===== src/rtl/demo_cmd_parser.sv =====
// demo_cmd_parser: splits the USB CDC bulk OUT byte stream into plain data
// bytes (towards the loopback RAM) and escape-prefixed command frames
// {opcode, 24-bit little-endian argument} for the demo app sequencer.
// Build macro ARG_TIMEOUT_EN: abort an incomplete frame after TIMEOUT_CYCLES
// consecutive cycles without an accepted byte while inside ESC/ARG.
module demo_cmd_parser #(
  parameter logic [7:0] PREFIX         = 8'hA5,
  parameter int         TIMEOUT_CYCLES = 1024
) (
  input  logic        clk_i,
  input  logic        rst_i,
  input  logic [7:0]  in_data_i,
  input  logic        in_valid_i,
  output logic        in_ready_o,
  output logic [7:0]  data_o,
  output logic        data_valid_o,
  input  logic        data_ready_i,
  output logic [2:0]  cmd_o,
  output logic [23:0] arg_o,
  output logic        cmd_valid_o,
  input  logic        cmd_ready_i,
  output logic        err_o,
  output logic        busy_o
);

  typedef enum logic [1:0] {
    IDLE,
    ESC,
    ARG,
    CMD
  } state_t;

  localparam logic [2:0] OP_WAIT = 3'd1;

  state_t      state_q, state_d;
  logic [7:0]  data_q, data_d;
  logic        data_valid_q, data_valid_d;
  logic [2:0]  cmd_q, cmd_d;
  logic [23:0] arg_q, arg_d;
  logic        cmd_valid_q, cmd_valid_d;
  logic        err_q, err_d;
  logic [1:0]  idx_q, idx_d;
  logic [1:0]  last_q, last_d;
  logic        in_ready;
  logic        accept;
  logic        opcode_ok;

`ifdef ARG_TIMEOUT_EN
  localparam int               CNT_W    = $clog2(TIMEOUT_CYCLES + 1);
  localparam logic [CNT_W-1:0] TMO_LAST = CNT_W'(TIMEOUT_CYCLES - 1);
  logic [CNT_W-1:0] tmo_q, tmo_d;
`else
  logic unused_timeout_cfg;
  assign unused_timeout_cfg = ^TIMEOUT_CYCLES;
`endif

  // Input backpressure: header bytes need room in the data register, argument
  // bytes are always taken, and nothing is taken while a command is pending.
  always_comb begin
    in_ready = 1'b0;
    case (state_q)
      IDLE, ESC: in_ready = ~data_valid_q | data_ready_i;
      ARG:       in_ready = 1'b1;
      default:   in_ready = 1'b0;
    endcase
  end

  assign accept    = in_valid_i & in_ready;
  assign opcode_ok = (in_data_i[7:3] == 5'd0) && (in_data_i[2:0] != 3'd0);

  // Next-state and output-register logic for the frame parser.
  always_comb begin
    state_d      = state_q;
    data_d       = data_q;
    data_valid_d = data_valid_q;
    cmd_d        = cmd_q;
    arg_d        = arg_q;
    cmd_valid_d  = cmd_valid_q;
    err_d        = 1'b0;
    idx_d        = idx_q;
    last_d       = last_q;
`ifdef ARG_TIMEOUT_EN
    tmo_d        = '0;
`endif

    if (data_valid_q && data_ready_i) begin
      data_valid_d = 1'b0;
    end

    case (state_q)
      IDLE: begin
        if (accept) begin
          if (in_data_i == PREFIX) begin
            state_d = ESC;
          end else begin
            data_d       = in_data_i;
            data_valid_d = 1'b1;
          end
        end
      end
      ESC: begin
        if (accept) begin
          if (in_data_i == PREFIX) begin
            data_d       = PREFIX;
            data_valid_d = 1'b1;
            state_d      = IDLE;
          end else if (opcode_ok) begin
            cmd_d   = in_data_i[2:0];
            arg_d   = '0;
            idx_d   = 2'd0;
            last_d  = (in_data_i[2:0] == OP_WAIT) ? 2'd0 : 2'd2;
            state_d = ARG;
          end else begin
            err_d   = 1'b1;
            state_d = IDLE;
          end
        end
      end
      ARG: begin
        if (accept) begin
          case (idx_q)
            2'd0:    arg_d[7:0]   = in_data_i;
            2'd1:    arg_d[15:8]  = in_data_i;
            default: arg_d[23:16] = in_data_i;
          endcase
          idx_d = idx_q + 2'd1;
          if (idx_q == last_q) begin
            state_d = CMD;
            if (!data_valid_d) begin
              cmd_valid_d = 1'b1;
            end
          end
        end
      end
      default: begin
        if (cmd_valid_q && cmd_ready_i) begin
          cmd_valid_d = 1'b0;
          state_d     = IDLE;
        end else if (!cmd_valid_q && !data_valid_d) begin
          cmd_valid_d = 1'b1;
        end
      end
    endcase

`ifdef ARG_TIMEOUT_EN
    if ((state_q == ESC || state_q == ARG) && !accept) begin
      if (tmo_q == TMO_LAST) begin
        err_d   = 1'b1;
        state_d = IDLE;
      end else begin
        tmo_d = tmo_q + 1'b1;
      end
    end
`endif
  end

  // State and output registers; reset discards any partial frame.
  always_ff @(posedge clk_i or posedge rst_i) begin
    if (rst_i) begin
      state_q      <= IDLE;
      data_q       <= '0;
      data_valid_q <= 1'b0;
      cmd_q        <= '0;
      arg_q        <= '0;
      cmd_valid_q  <= 1'b0;
      err_q        <= 1'b0;
      idx_q        <= '0;
      last_q       <= '0;
    end else begin
      state_q      <= state_d;
      data_q       <= data_d;
      data_valid_q <= data_valid_d;
      cmd_q        <= cmd_d;
      arg_q        <= arg_d;
      cmd_valid_q  <= cmd_valid_d;
      err_q        <= err_d;
      idx_q        <= idx_d;
      last_q       <= last_d;
    end
  end

`ifdef ARG_TIMEOUT_EN
  // Idle-cycle counter for the frame timeout.
  always_ff @(posedge clk_i or posedge rst_i) begin
    if (rst_i) begin
      tmo_q <= '0;
    end else begin
      tmo_q <= tmo_d;
    end
  end
`endif

  assign in_ready_o   = in_ready;
  assign data_o       = data_q;
  assign data_valid_o = data_valid_q;
  assign cmd_o        = cmd_q;
  assign arg_o        = arg_q;
  assign cmd_valid_o  = cmd_valid_q;
  assign err_o        = err_q;
  assign busy_o       = (state_q != IDLE);

endmodule

===== config.mk =====
export PLATFORM = ihp-sg13g2
export DESIGN_NAME = demo_cmd_parser
export DESIGN_NICKNAME = d
export VERILOG_FILES = /design/src/rtl/demo_cmd_parser.sv
export SDC_FILE = /design/constraint.sdc
export NUM_CORES = 1
export LEC_CHECK = 0
export ABC_AREA = 1
export ABC_CLOCK_PERIOD_IN_PS = 1200
export BUFFER_PORTS_ARGS = -buffer_cell sg13g2_buf_2
export CELL_PAD_IN_SITES_DETAIL_PLACEMENT = 1
export CELL_PAD_IN_SITES_GLOBAL_PLACEMENT = 2
export CORE_MARGIN = 30
export CORE_UTILIZATION = 34
export CTS_CLUSTER_SIZE = 8
export DETAILED_ROUTE_END_ITERATION = 7
export PLACE_DENSITY = 0.81
export SLEW_MARGIN = 25
export SYNTH_ARGS = -nofsm -noshare
export SYNTH_HDL_FRONTEND = slang
export SYNTH_SLANG_ARGS = --single-unit

===== constraint.sdc =====
create_clock -name clk_i -period 1.2 [get_ports clk_i]
set_input_delay 0.06 -clock clk_i [delete_from_list [all_inputs] [get_ports clk_i]]
set_output_delay 0.06 -clock clk_i [all_outputs]
set_load 0.005 [all_outputs]

## Yosys cells after proc, flatten, opt, wreduce, memory -nomap -nowiden

Cells that the tools add are included.

- Bits in registers: 44
- Latch bits: 0
- RAM bits: 0
- ROM bits: 0
- Output and inout bits: 40
- Word-level logic and storage cells: 106
- Memories: 0

- $add $sub $neg: 1
- Multipliers: 0
- Div/mod/pow operators: 0
- $lt $le $gt $ge: 0
- Equal/unequal tests: 19
- Shift-type cells: 0
- Mux-type cells: 45
- Bitwise operators: 5
- Reductions and logical operators: 25

Operators with widths:

| operator | count |
|---|---|
| $mux 24 | 4 |
| $mux 8 | 7 |
| $pmux 24 s2 | 1 |
| $mux 2 | 13 |
| $reduce_and 6->1 | 4 |
| $ne 2x2->1 const B | 11 |
| $pmux 8 s2 | 1 |
| $reduce_and 5->1 | 3 |
| $mux 1 | 14 |
| $eq 8x8->1 const B | 1 |
| $pmux 1 s2 | 3 |
| $pmux 2 s3 | 1 |
| $reduce_bool 2->1 | 3 |
| $reduce_bool 3->1 | 2 |
| $logic_not 5->1 | 1 |
| $eq 2x1->1 const B | 2 |
| $logic_and 1x1->1 | 4 |
| $logic_not 2->1 | 2 |
| $ne 2x1->1 const B | 2 |
| $pmux 2 s2 | 1 |
| $reduce_and 4->1 | 1 |
| $reduce_bool 4->1 | 1 |
| $reduce_or 2->1 | 2 |
| $eq 3x1->1 const B | 1 |
| other kinds (7) | 10 |

## Longest topological paths before layout

Gate-level depths: netlist of the first run.

- Depth in word-level cells: 7
- Gate-level depth with buffers: 10

## Least setup slack after synthesis of the first run

Ideal clock, no wire load.

- Path kind: register -> register
- From: reg state_q[0]
- To: reg arg_q[16], in the netlist arg_o[16]
- Setup time: 0.120 ns
- Data arrival time: 0.944 ns
- Data required time: 1.080 ns
- Path slack: 0.136 ns
- Cell stages (with the launch flop): 11
- Buffers on the path: 1
- Cells stage by stage: dfrbpq_1 inv_4 nor2_2 inv_4 nor2_2 nand2_2 nand2_2 nand3_1 buf_4 nand2_2 nand2_2

- Word-level cells in the longest chain between the ends: 6
- Elaborated cells between the ends (all ways): 14

Ends and longest elaborated chain:

| what | line | RTL |
|---|---|---|
| start, declared | 35 | `state_t state_q, state_d;` |
| start signal, assigned | 170 | `state_q <= state_d;` |
| $eq 2x1->1 / $logic_not 2->1 (equally long branches) | 61, 90 |  |
| $reduce_or 2->1 (no line) | -- |  |
| $pmux 1 s2 | 61 | `case (state_q)` |
| $and 1x1->1 | 68 | `assign accept = in_valid_i & in_ready;` |
| $ne 2x2->1 (no line) | -- |  |
| $reduce_and 6->1 (no line) | -- |  |
| end signal, assigned | 174 | `arg_q <= arg_d;` |
| end, declared | 39 | `logic [23:0] arg_q, arg_d;` |

Parallel ways exist; a longest one is shown, timed or not.
A chain may end at the register's enable or synchronous reset.

## Final worst setup path of the first run

- From: reg state_q[0]
- To: reg arg_q[20], in the netlist arg_o[20]

The elaborated chain is that of the path after synthesis.

==> results of run 1 <==
## through the flow
step / setup TNS, ns / setup WS (ns) / hold slack, ns
after global placement: -0.1132 / -0.02835 / 0.2765
after global routing: 0 / 0.003035 / 0.04726
after CTS: -0.4470 / -0.06840 / 0.03328
after detailed placement: -0.3532 / -0.04350 / 0.2782
final: 0 / 0.08597 / 0.04740
after floorplan: 0 / 0.1365 / 0.1741
## critical path, stage by stage, from the launching register on
cell and delay, ns:
dfrbpq_2 0.22, inv_4 0.03, nor2_2 0.09, inv_4 0.04, nor2_2 0.07, nand2_2 0.07
nand2_2 0.04, buf_2 0.10, buf_2 0.10, nand4_1 0.17, nand2_2 0.05
## Yosys cell counts
| cell type | number |
|---|---|
| inv_4 | 2 |
| nand2_1 | 66 |
| nor2_1 | 22 |
| inv_2 | 3 |
| xnor2_1 | 2 |
| nor3_1 | 4 |
| nand4_1 | 8 |
| buf_1 | 2 |
| nor2b_2 | 1 |
| nand2_2 | 23 |
| o21ai_1 | 17 |
| buf_2 | 2 |
| dfrbpq_1 | 43 |
| nand3_1 | 26 |
| a21oi_2 | 1 |
| nor2_2 | 3 |
| inv_1 | 29 |
| nand2b_2 | 1 |
| a21oi_1 | 5 |
| nand2b_1 | 2 |
| buf_4 | 4 |
## timing repair
action,CTS,global route
gates resized for setup,0,13
endpoints found under the setup margin,13,34
setup buffers,1,6
hold endpoints to repair,0,0
pin swaps,2,8
## final timing paths
kind,slack [ns],to
max,0.09,arg_o[20]
min,0.05,cmd_o[2]
max reg2reg,0.09,arg_o[20]
min reg2reg,0.29,arg_o[4]
max in group asynchronous,0.72,cmd_o[2]
min in group asynchronous,0.27,data_o[3]
## routing by layer
metal | share of wire | wire length (um) | vias up | track usage
Metal1 | - | - | 1081 | -
Metal2 | 0.51 | 4896 | 900 | 0.1104
Metal3 | 0.49 | 4643 | 4 | 0.08039
Metal4 | 0.00084 | 8 | 0 | 0
Metal5 | 0 | 0 | - | 0
## layout by cell type, fill, tap and decap left out, types with 14 or more instances in the layout
| cell | netlist | routed |
|---|---|---|
| inv_1 | 29 | 34 |
| o21ai_1 | 17 | 17 |
| nand2_1 | 66 | 66 |
| buf_4 | 4 | 14 |
| nor2_1 | 22 | 14 |
| nand3_1 | 26 | 26 |
| nand2_2 | 23 | 23 |
| dfrbpq_1 | 43 | 41 |
| buf_1 | 2 | 30 |
| buf_2 | 2 | 62 |
## final cells by class
cell class	count	area, um^2
Inverter	34	201.4
Timing Repair Buffer	97	852.8
Sequential cell	43	2110
Clock buffer	9	130.6
Fill cell	843	6459
Multi-Input combinational cell	181	1598
Clock inverter	5	27.22
## cell families (layout without fill, tap and decap cells)
group | count (synthesis) | in the layout | share of synthesized area
buffers and inverters | 42 | 145 | 0.07362
AND/OR/NAND/NOR | 156 | 156 | 0.3342
flip-flops | 43 | 43 | 0.5309
XOR/XNOR | 2 | 2 | 0.007316
AO/OA/AOI/OAI | 23 | 23 | 0.05396
## power groups by stage
stage	clock [uW]	combinational [uW]	sequential, uW
2_1_floorplan	0	684	2680
3_3_place_gp	0	1330	2670
3_5_place_dp	0	1360	2680
4_1_cts	660	1390	2660
5_1_grt	719	1570	2690
6_report	642	1380	2660
## flip-flops by register name, summed over array words and instances (netlist names)
register and count:
arg_o 24, cmd_o 3, cmd_valid_o 1, data_o 8, data_valid_o 1, err_o 1
idx_q 2, last_q 1, state_q 2
==> flow_summary.json, run 1 <==
{
  "crit_arrival_ns": 1.23,
  "place_congestion": 0.5197,
  "final_nets": 379,
  "core_um2": 11380,
  "cts-root-buf": "buf_4",
  "cts.sinks": 43,
  "synth_top_area_share": 0.5309,
  "p_per_area_nw_per_um2": 951.6,
  "hp-class": "input pin to register",
  "synth_cells": 266,
  "rsz0062_at_grt": "no",
  "portBuffers": 52,
  "track_usage": 0.04692,
  "tap_cells": 0,
  "antenna_found_initial": 0,
  "syn_nets": 279,
  "cts.path.max_buffers": 2,
  "seqPwrFrac": 0.568,
  "cts_tree": "built",
  "final_area_um2": 4921,
  "fin_crit_sh": 0.9284,
  "p_switching_uw": 1283,
  "reg2reg_depth": 10,
  "holdBufCountCts": 0,
  "whs_path_depth": 3,
  "max_freq_mhz": 897.6,
  "peakVddDrop_v": 0.007096,
  "worst_slew_pin_slew_ns": 0.2386,
  "internal-power_uw": 3398,
  "fp.dieH_um": 168.0,
  "syn2layout_area_growth_pct": 24.01,
  "drc": 0,
  "endpoint_kind": "register",
  "hold_viol_final": 0,
  "ys_ff_latch": 43,
  "outcome": "finished clean",
  "dp_hpwl_um": 7795,
  "setup_viol": 0,
  "yosysUniqueCellTypes": 21,
  "p_leak_uw": 0.3890,
  "diodes": 0,
  "drv_fanout": 0,
  "p_clk_frac": 0.137,
  "gr-total-overflow": 0,
  "htreeDepth": 3,
  "vias": 1985,
  "maxCapViolCount": 0,
  "clk_pin_slew_ns": 0.06,
  "start_util": 0.3487,
  "ys_top_cells_by_area": "dfrbpq_1 53%, nand2_1 12%, nand2_2 6.3%",
  "initialDrtViolationCount": 101,
  "finalPower_uw": 4682,
  "placed_area_um2": 4661,
  "timing.final.crit_period_ns": 1.114,
  "dieArea_um2": 28230,
  "synth_seq_area_share": 0.5309,
  "grt_pass1_vias": 2214,
  "relSlewSlack": 0.9048,
  "ant_nets": 0,
  "r2r_start": "state_q[0]",
  "clock_skew_ns": 0.01245,
  "grt_max_degree": 9,
  "clk_latency_ns": 0.24,
  "viasPerCell": 5.379,
  "pin_count": 53,
  "startpoint_type": "register",
  "avgRoutedWirePerCell_um": 25.88,
  "wl_um": 9548,
  "drive_above_1_share": 0.3252,
  "instances_no_fill": 369,
  "path_class": "register to register",
  "grt_pass1_wl_um": 14760,
  "p_sw_frac": 0.2741,
  "crit_fanout": 6,
  "fp.dieW_um": 168.0,
  "finalMaxSlewViolations": 0,
  "yosys.area.top_type": "dfrbpq_1",
  "worstHoldStart": "in_data_i[2]",
  "cts_buffers": 9,
  "p_comb_frac": 0.295,
  "syn_avg_cell_area_um2": 14.92,
  "dr.pass1.iters": 4,
  "syn_area_um2": 3968,
  "dp_cells": 349,
  "fin_util": 0.4324,
  "rows": 28,
  "startpoint": "state_q[0]",
  "critPathRequiredTime_ns": 1.31,
  "ys.warnings.count": 1
}
(Power assumes the default switching activity.)
==> run 2, diff against run 1 <==
ABC_AREA = 0   (was 1)
CORE_UTILIZATION = 35   (was 34)
==> run 2 against run 1 <==
  * Flip-flop and latch count unchanged
  * Global-route usage increased by 0.14 points
  * Utilization decreased by 0.97 points
  * Sequential power decreased by 24%
==> flow_summary.json, run 2 <==
{
  "outcome": "finished clean",
  "fin_crit_sh": 0.9488,
  "regToRegSetupSlack_ns": 0.06,
  "fp.dieH_um": 166.2,
  "dp_hpwl_um": 7906,
  "ant_nets": 0,
  "cts.path.max_buffers": 2,
  "worst_slew_pin_slew_ns": 0.2797,
  "peakVddDrop_v": 0.004498,
  "syn_area_um2": 3950,
  "start_util": 0.3534,
  "synth_common_cells": "43 x dfrbpq_1, 34 x o21ai_1, 26 x inv_1",
  "endpoint_kind": "register",
  "ys_top_cells_by_area": "dfrbpq_1 53%, o21ai_1 7.8%, nand4_1 5.0%",
  "crit_arrival_ns": 1.25,
  "hold_viol_final": 0,
  "diodes": 0,
  "syn_avg_cell_area_um2": 16.74,
  "tns_ns": 0,
  "dieArea_um2": 27630,
  "drive_above_1_share": 0.2563,
  "rsz0062_at_grt": "no",
  "r2r_start": "state_q[1]",
  "relSlewSlack": 0.8884,
  "initialDrtViolationCount": 64,
  "htreeDepth": 3,
  "cts.sinks": 43,
  "syn_nets": 249,
  "crit_fanout": 8,
  "grt_pass1_vias": 2133,
  "finalMaxSlewViolations": 0,
  "viasPerCell": 6.056,
  "hp-class": "input pin to register",
  "p_leak_uw": 0.3967,
  "synth_seq_area_share": 0.5334,
  "clock_skew_ns": 0.005274,
  "maxCapViolCount": 0,
  "drc": 0,
  "clk_latency_ns": 0.23,
  "holdBufCountCts": 0,
  "core_um2": 11180,
  "largest_reg_flops": 24,
  "path_class": "register to register",
  "yosys.area.top_type": "dfrbpq_1",
  "pin_count": 53,
  "track_usage": 0.04833,
  "setup_viol": 0,
  "tap_cells": 0,
  "yosysMostFrequentCell": "dfrbpq_1",
  "whs_path_depth": 3,
  "gr-total-overflow": 0,
  "layout_common_cells": "59 x buf_2, 43 x dfrbpq_1, 34 x o21ai_1",
  "place_congestion": 0.5193,
  "cts_buffers": 9,
  "reg2reg_depth": 5,
  "portBuffers": 52,
  "ys.warnings.count": 1,
  "worstHoldStart": "data_ready_i",
  "drv_fanout": 0,
  "avgRoutedWirePerCell_um": 31.06,
  "ys_ff_latch": 43,
  "dr.pass1.iters": 4,
  "final_nets": 330,
  "startpoint_type": "register",
  "syn2layout_area_growth_pct": 19.61,
  "wl_um": 9940,
  "synth_cells": 236,
  "reg2reg_to": "arg_o[13]",
  "antenna_found_initial": 0,
  "grt_pass1_wl_um": 14930,
  "critPathRequiredTime_ns": 1.31,
  "clk_pin_slew_ns": 0.05,
  "final_common_cell": "buf_2",
  "max_freq_mhz": 878.3,
  "rows": 28,
  "whs_endpoint": "data_valid_o",
  "vias": 1938,
  "cts_tree": "built",
  "yosys_most_used_dff": "dfrbpq_1",
  "cts-root-buf": "buf_4",
  "final_area_um2": 4725,
  "yosysUniqueCellTypes": 31,
  "placed_area_um2": 4538,
  "grt_max_degree": 9,
  "synth_top_area_share": 0.5334,
  "timing.final.crit_period_ns": 1.139,
  "p_per_area_nw_per_um2": 605.7,
  "fp.dieW_um": 166.2
}
==> run 2: cell count changes after synthesis, sizes merged, moves of 9 or more <==
cell and delta:
nand3 -14, nand3b +9, nand2 -64, o21ai +17
nor2 -19, nand4 +10, a22oi +13
==> run 2: final cells by class <==
class | count | area (um^2)
clock inverters | 5 | 27.22
flip-flops and latches | 43 | 2107
fillers | 797 | 6452
repair buffers | 85 | 780.2
inverters | 26 | 141.5
multi-input cells | 152 | 1539
clock buffers | 9 | 130.6
==> run 2: report_power, final <==
group	internal (uW)	total (uW)	switching [uW]
Combinational	97.9	219	121
Clock	288	620	332
Sequential	1990	2020	36.5
==> run 2: how the worst max path moves through the flow <==
stage	from	end	slack (ns)	cells after the start
finish	state_q[1]	arg_o[13]	0.06	5
global route	state_q[1]	arg_o[11]	0.004	5
CTS	state_q[1]	arg_o[6]	0.05	5
detailed placement	state_q[0]	arg_o[13]	0.08	5
global placement	state_q[0]	arg_o[12]	0.09	5
floorplan	rst_i	arg_o[0]	0.18	1
==> run 2: cells by family after synthesis <==
logic type / count (synthesis) / synth area share
compound gates: 55 / 0.1377
xor+xnor: 2 / 0.007350
simple gates: 91 / 0.2260
flops: 43 / 0.5334
mux: 4 / 0.01838
buf+inv: 41 / 0.07718
==> run 2: critical path: stages (launching register included) <==
cell and delay (ns):
dfrbpq_1 0.27, nor2b_1 0.18, nand3_1 0.12, a221oi_1 0.19, buf_4 0.18, o21ai_1 0.07
==> run 2: layer usage <==
metal	up-vias	track usage	share of wire	wire length (um)
Metal1	1021	-	-	-
Metal5	-	0	0	0
Metal2	892	0.1106	0.51	5039
Metal4	0	0	0.012	118
Metal3	25	0.08525	0.48	4781
==> run 2: what timing repair did <==
action                                  CTS  global route
resized for setup                         0             1
endpoints found under the setup margin    0            11
setup buffers                             0             1
==> run 2: metrics by stage <==
step	setup slack [ns]	hold WS [ns]	total power, uW	instances	util
after floorplan	0.1822	0.1556	2132	236	-
after global placement	0.08759	0.2852	2267	305	0.4060
after detailed placement	0.07547	0.2871	2273	305	0.4060
after CTS	0.04924	0.04463	2890	319	0.4201
after global routing	0.004093	0.03909	2966	320	0.4227
final	0.06145	0.05340	2862	320	0.4227
==> run 3, diff against run 2 <==
--- a/config.mk
+++ b/config.mk
@@ -12,3 +12,3 @@
 export CELL_PAD_IN_SITES_GLOBAL_PLACEMENT = 2
-export CORE_MARGIN = 30
+export CORE_MARGIN = 17
 export CORE_UTILIZATION = 35
==> constraint.sdc (replaced) <==
create_clock -name clk_i -period 1.2 [get_ports clk_i]
set_input_delay 0.18 -clock clk_i [delete_from_list [all_inputs] [get_ports clk_i]]
set_output_delay 0.18 -clock clk_i [all_outputs]
set_load 0.005 [all_outputs]
==> run 3 against run 2 <==
  * Critical path type unchanged
  * Routed wire length fell by 5.1%
  * Sequential share of layout area fell by 0.79 points
  * Die area fell by 29%
  * Worst setup slack improved by 0.035 ns
  * Clock power rose by 0.6%
  * First-iteration DRC count rose by 63%
  * Sequential power barely moved
  * Total power rose by 0.35%
  * Non-clock buffer count rose by 11
  * Register-to-register slack improved by 0.04 ns
==> flow_summary.json, run 3 (synthesis results as in run 2) <==
{
  "outcome": "finished clean",
  "relSlewSlack": 0.9090,
  "worst_slack_ns": 0.09646,
  "hp-class": "input pin to register",
  "endpoint_kind": "register",
  "metal3_length_um": 4340,
  "maxCapViolCount": 0,
  "final_area_um2": 4810,
  "p_clk_frac": 0.217,
  "reg2reg_depth": 5,
  "tns_ns": 0,
  "holdBufCountCts": 0,
  "p_comb_frac": 0.078,
  "avgRoutedWirePerCell_um": 28.49,
  "fp.dieW_um": 140.2,
  "core_um2": 10780,
  "layout_common_cells": "58 x buf_2, 43 x dfrbpq_1, 34 x o21ai_1",
  "rows": 27,
  "place_congestion": 0.5085,
  "cts_buffers": 9,
  "fp.dieH_um": 140.2,
  "p_per_area_nw_per_um2": 597.0,
  "critPathRequiredTime_ns": 1.32,
  "cts_tree": "built",
  "seqPwrFrac": 0.705,
  "drc": 0,
  "start_util": 0.3665,
  "p_switching_uw": 494.4,
  "crit_arrival_ns": 1.22,
  "crit_chain": "nor2b_1 -> nand3_1 -> a221oi_1 -> buf_2 -> o21ai_1",
  "cts.sinks": 43,
  "wl_um": 9429,
  "internal-power_uw": 2377,
  "gr-total-overflow": 0,
  "initialDrtViolationCount": 104,
  "p_sw_frac": 0.1722,
  "timing.final.crit_period_ns": 1.104,
  "final_nets": 341,
  "diodes": 0,
  "startpoint_type": "register",
  "wl_metal2_um": 4912,
  "htreeDepth": 3,
  "setup_viol": 0,
  "rsz0062_at_grt": "no",
  "drv_fanout": 0,
  "instances_no_fill": 331,
  "clk_pin_slew_ns": 0.05,
  "cts.path.max_buffers": 2,
  "metal4_length_um": 176,
  "viasPerCell": 5.994,
  "worst-path-stages": 5,
  "finalMaxSlewViolations": 0,
  "seqCellArea_um2": 2107,
  "clk_latency_ns": 0.24,
  "drive_above_1_share": 0.2477,
  "final_common_cell": "buf_2",
  "multi_input_area_um2": 1539,
  "grt_max_degree": 9,
  "dp_hpwl_um": 7614,
  "peakVddDrop_v": 0.005110,
  "path_delay_family": "simple AND/OR/NAND/NOR gates",
  "portBuffers": 52,
  "ant_nets": 0,
  "whs_path_depth": 3,
  "grt_pass1_wl_um": 14680,
  "tap_cells": 0,
  "crit_fanout": 8,
  "worst_slew_pin_slew_ns": 0.2283,
  "num-fill-cells": 776,
  "hold_viol_final": 0,
  "crit_buf_inv": 1,
  "dp_cells": 316,
  "dieArea_um2": 19670,
  "cts-root-buf": "buf_4",
  "largest_reg_flops": 24,
  "critPathSlowestCell": "dfrbpq_1",
  "p_leak_uw": 0.3633,
  "grt_pass1_vias": 2154,
  "pin_count": 53,
  "max_freq_mhz": 906.2,
  "syn2layout_area_growth_pct": 21.77,
  "cp_slowest_stage_delay_ns": 0.27,
  "fin_crit_sh": 0.9196,
  "placed_area_um2": 4625,
  "path_class": "register to register",
  "track_usage": 0.06878,
  "vias": 1984,
  "dp_slack_ns": 0.03184,
  "clock_skew_ns": 0.007468,
  "dr.pass1.iters": 4,
  "antenna_found_initial": 0
}
-- run 3: power groups by stage --
stage               clock [uW]  sequential [uW]  combinational, uW
finish                     624             2020                224
global placement             0             2050                222
global route               706             2030                251
CTS                        643             2020                229
floorplan                    0             2040               92.6
detailed placement           0             2050                228
-- run 3: area by class of cell --
type	instances	share of cell area
clock buffer	9	0.02716
clock inverter	5	0.005658
inverter	26	0.02942
multi-input combinational	152	0.3199
sequential	43	0.4379
timing repair buffer	96	0.1799
-- run 3: repair_timing --
item	4_1_cts	5_1_grt
gates resized for setup	0	2
setup buffers	0	1
setup endpoints to repair	0	8
-- run 3: worst paths after layout --
kind                         startpoint           end  slack [ns]
setup reg to reg             state_q[1]     arg_o[11]         0.1
setup / recovery             state_q[1]     arg_o[11]         0.1
hold reg to reg               arg_o[13]     arg_o[13]        0.30
min in group asynchronous         rst_i     arg_o[13]        0.29
hold / removal             data_ready_i  data_valid_o        0.16
max in group asynchronous         rst_i     last_q[1]        0.62
-- run 3: layer usage --
layer,track usage,vias to the layer above,part of all wire
Metal2,0.1737,900,0.52
Metal5,0,-,0
Metal1,-,1048,-
Metal3,0.1090,36,0.46
Metal4,0,0,0.019
-- run 3: tightest hold or removal path, delay by kind of cell --
kind	cells	cell delay [ns]
AOI/OAI and AO/OA	1	0.08
buffers and inverters	1	0.06
and+or+nand+nor	1	0.05
-- run 3: metrics by stage --
step,utilization,hold slack [ns],total power (uW)
floorplan,-,0.2756,2132
global placement,0.4291,0.2915,2267
detailed placement,0.4291,0.2965,2275
CTS,0.4438,0.1565,2897
global route,0.4463,0.1556,2988
finish,0.4463,0.1619,2872
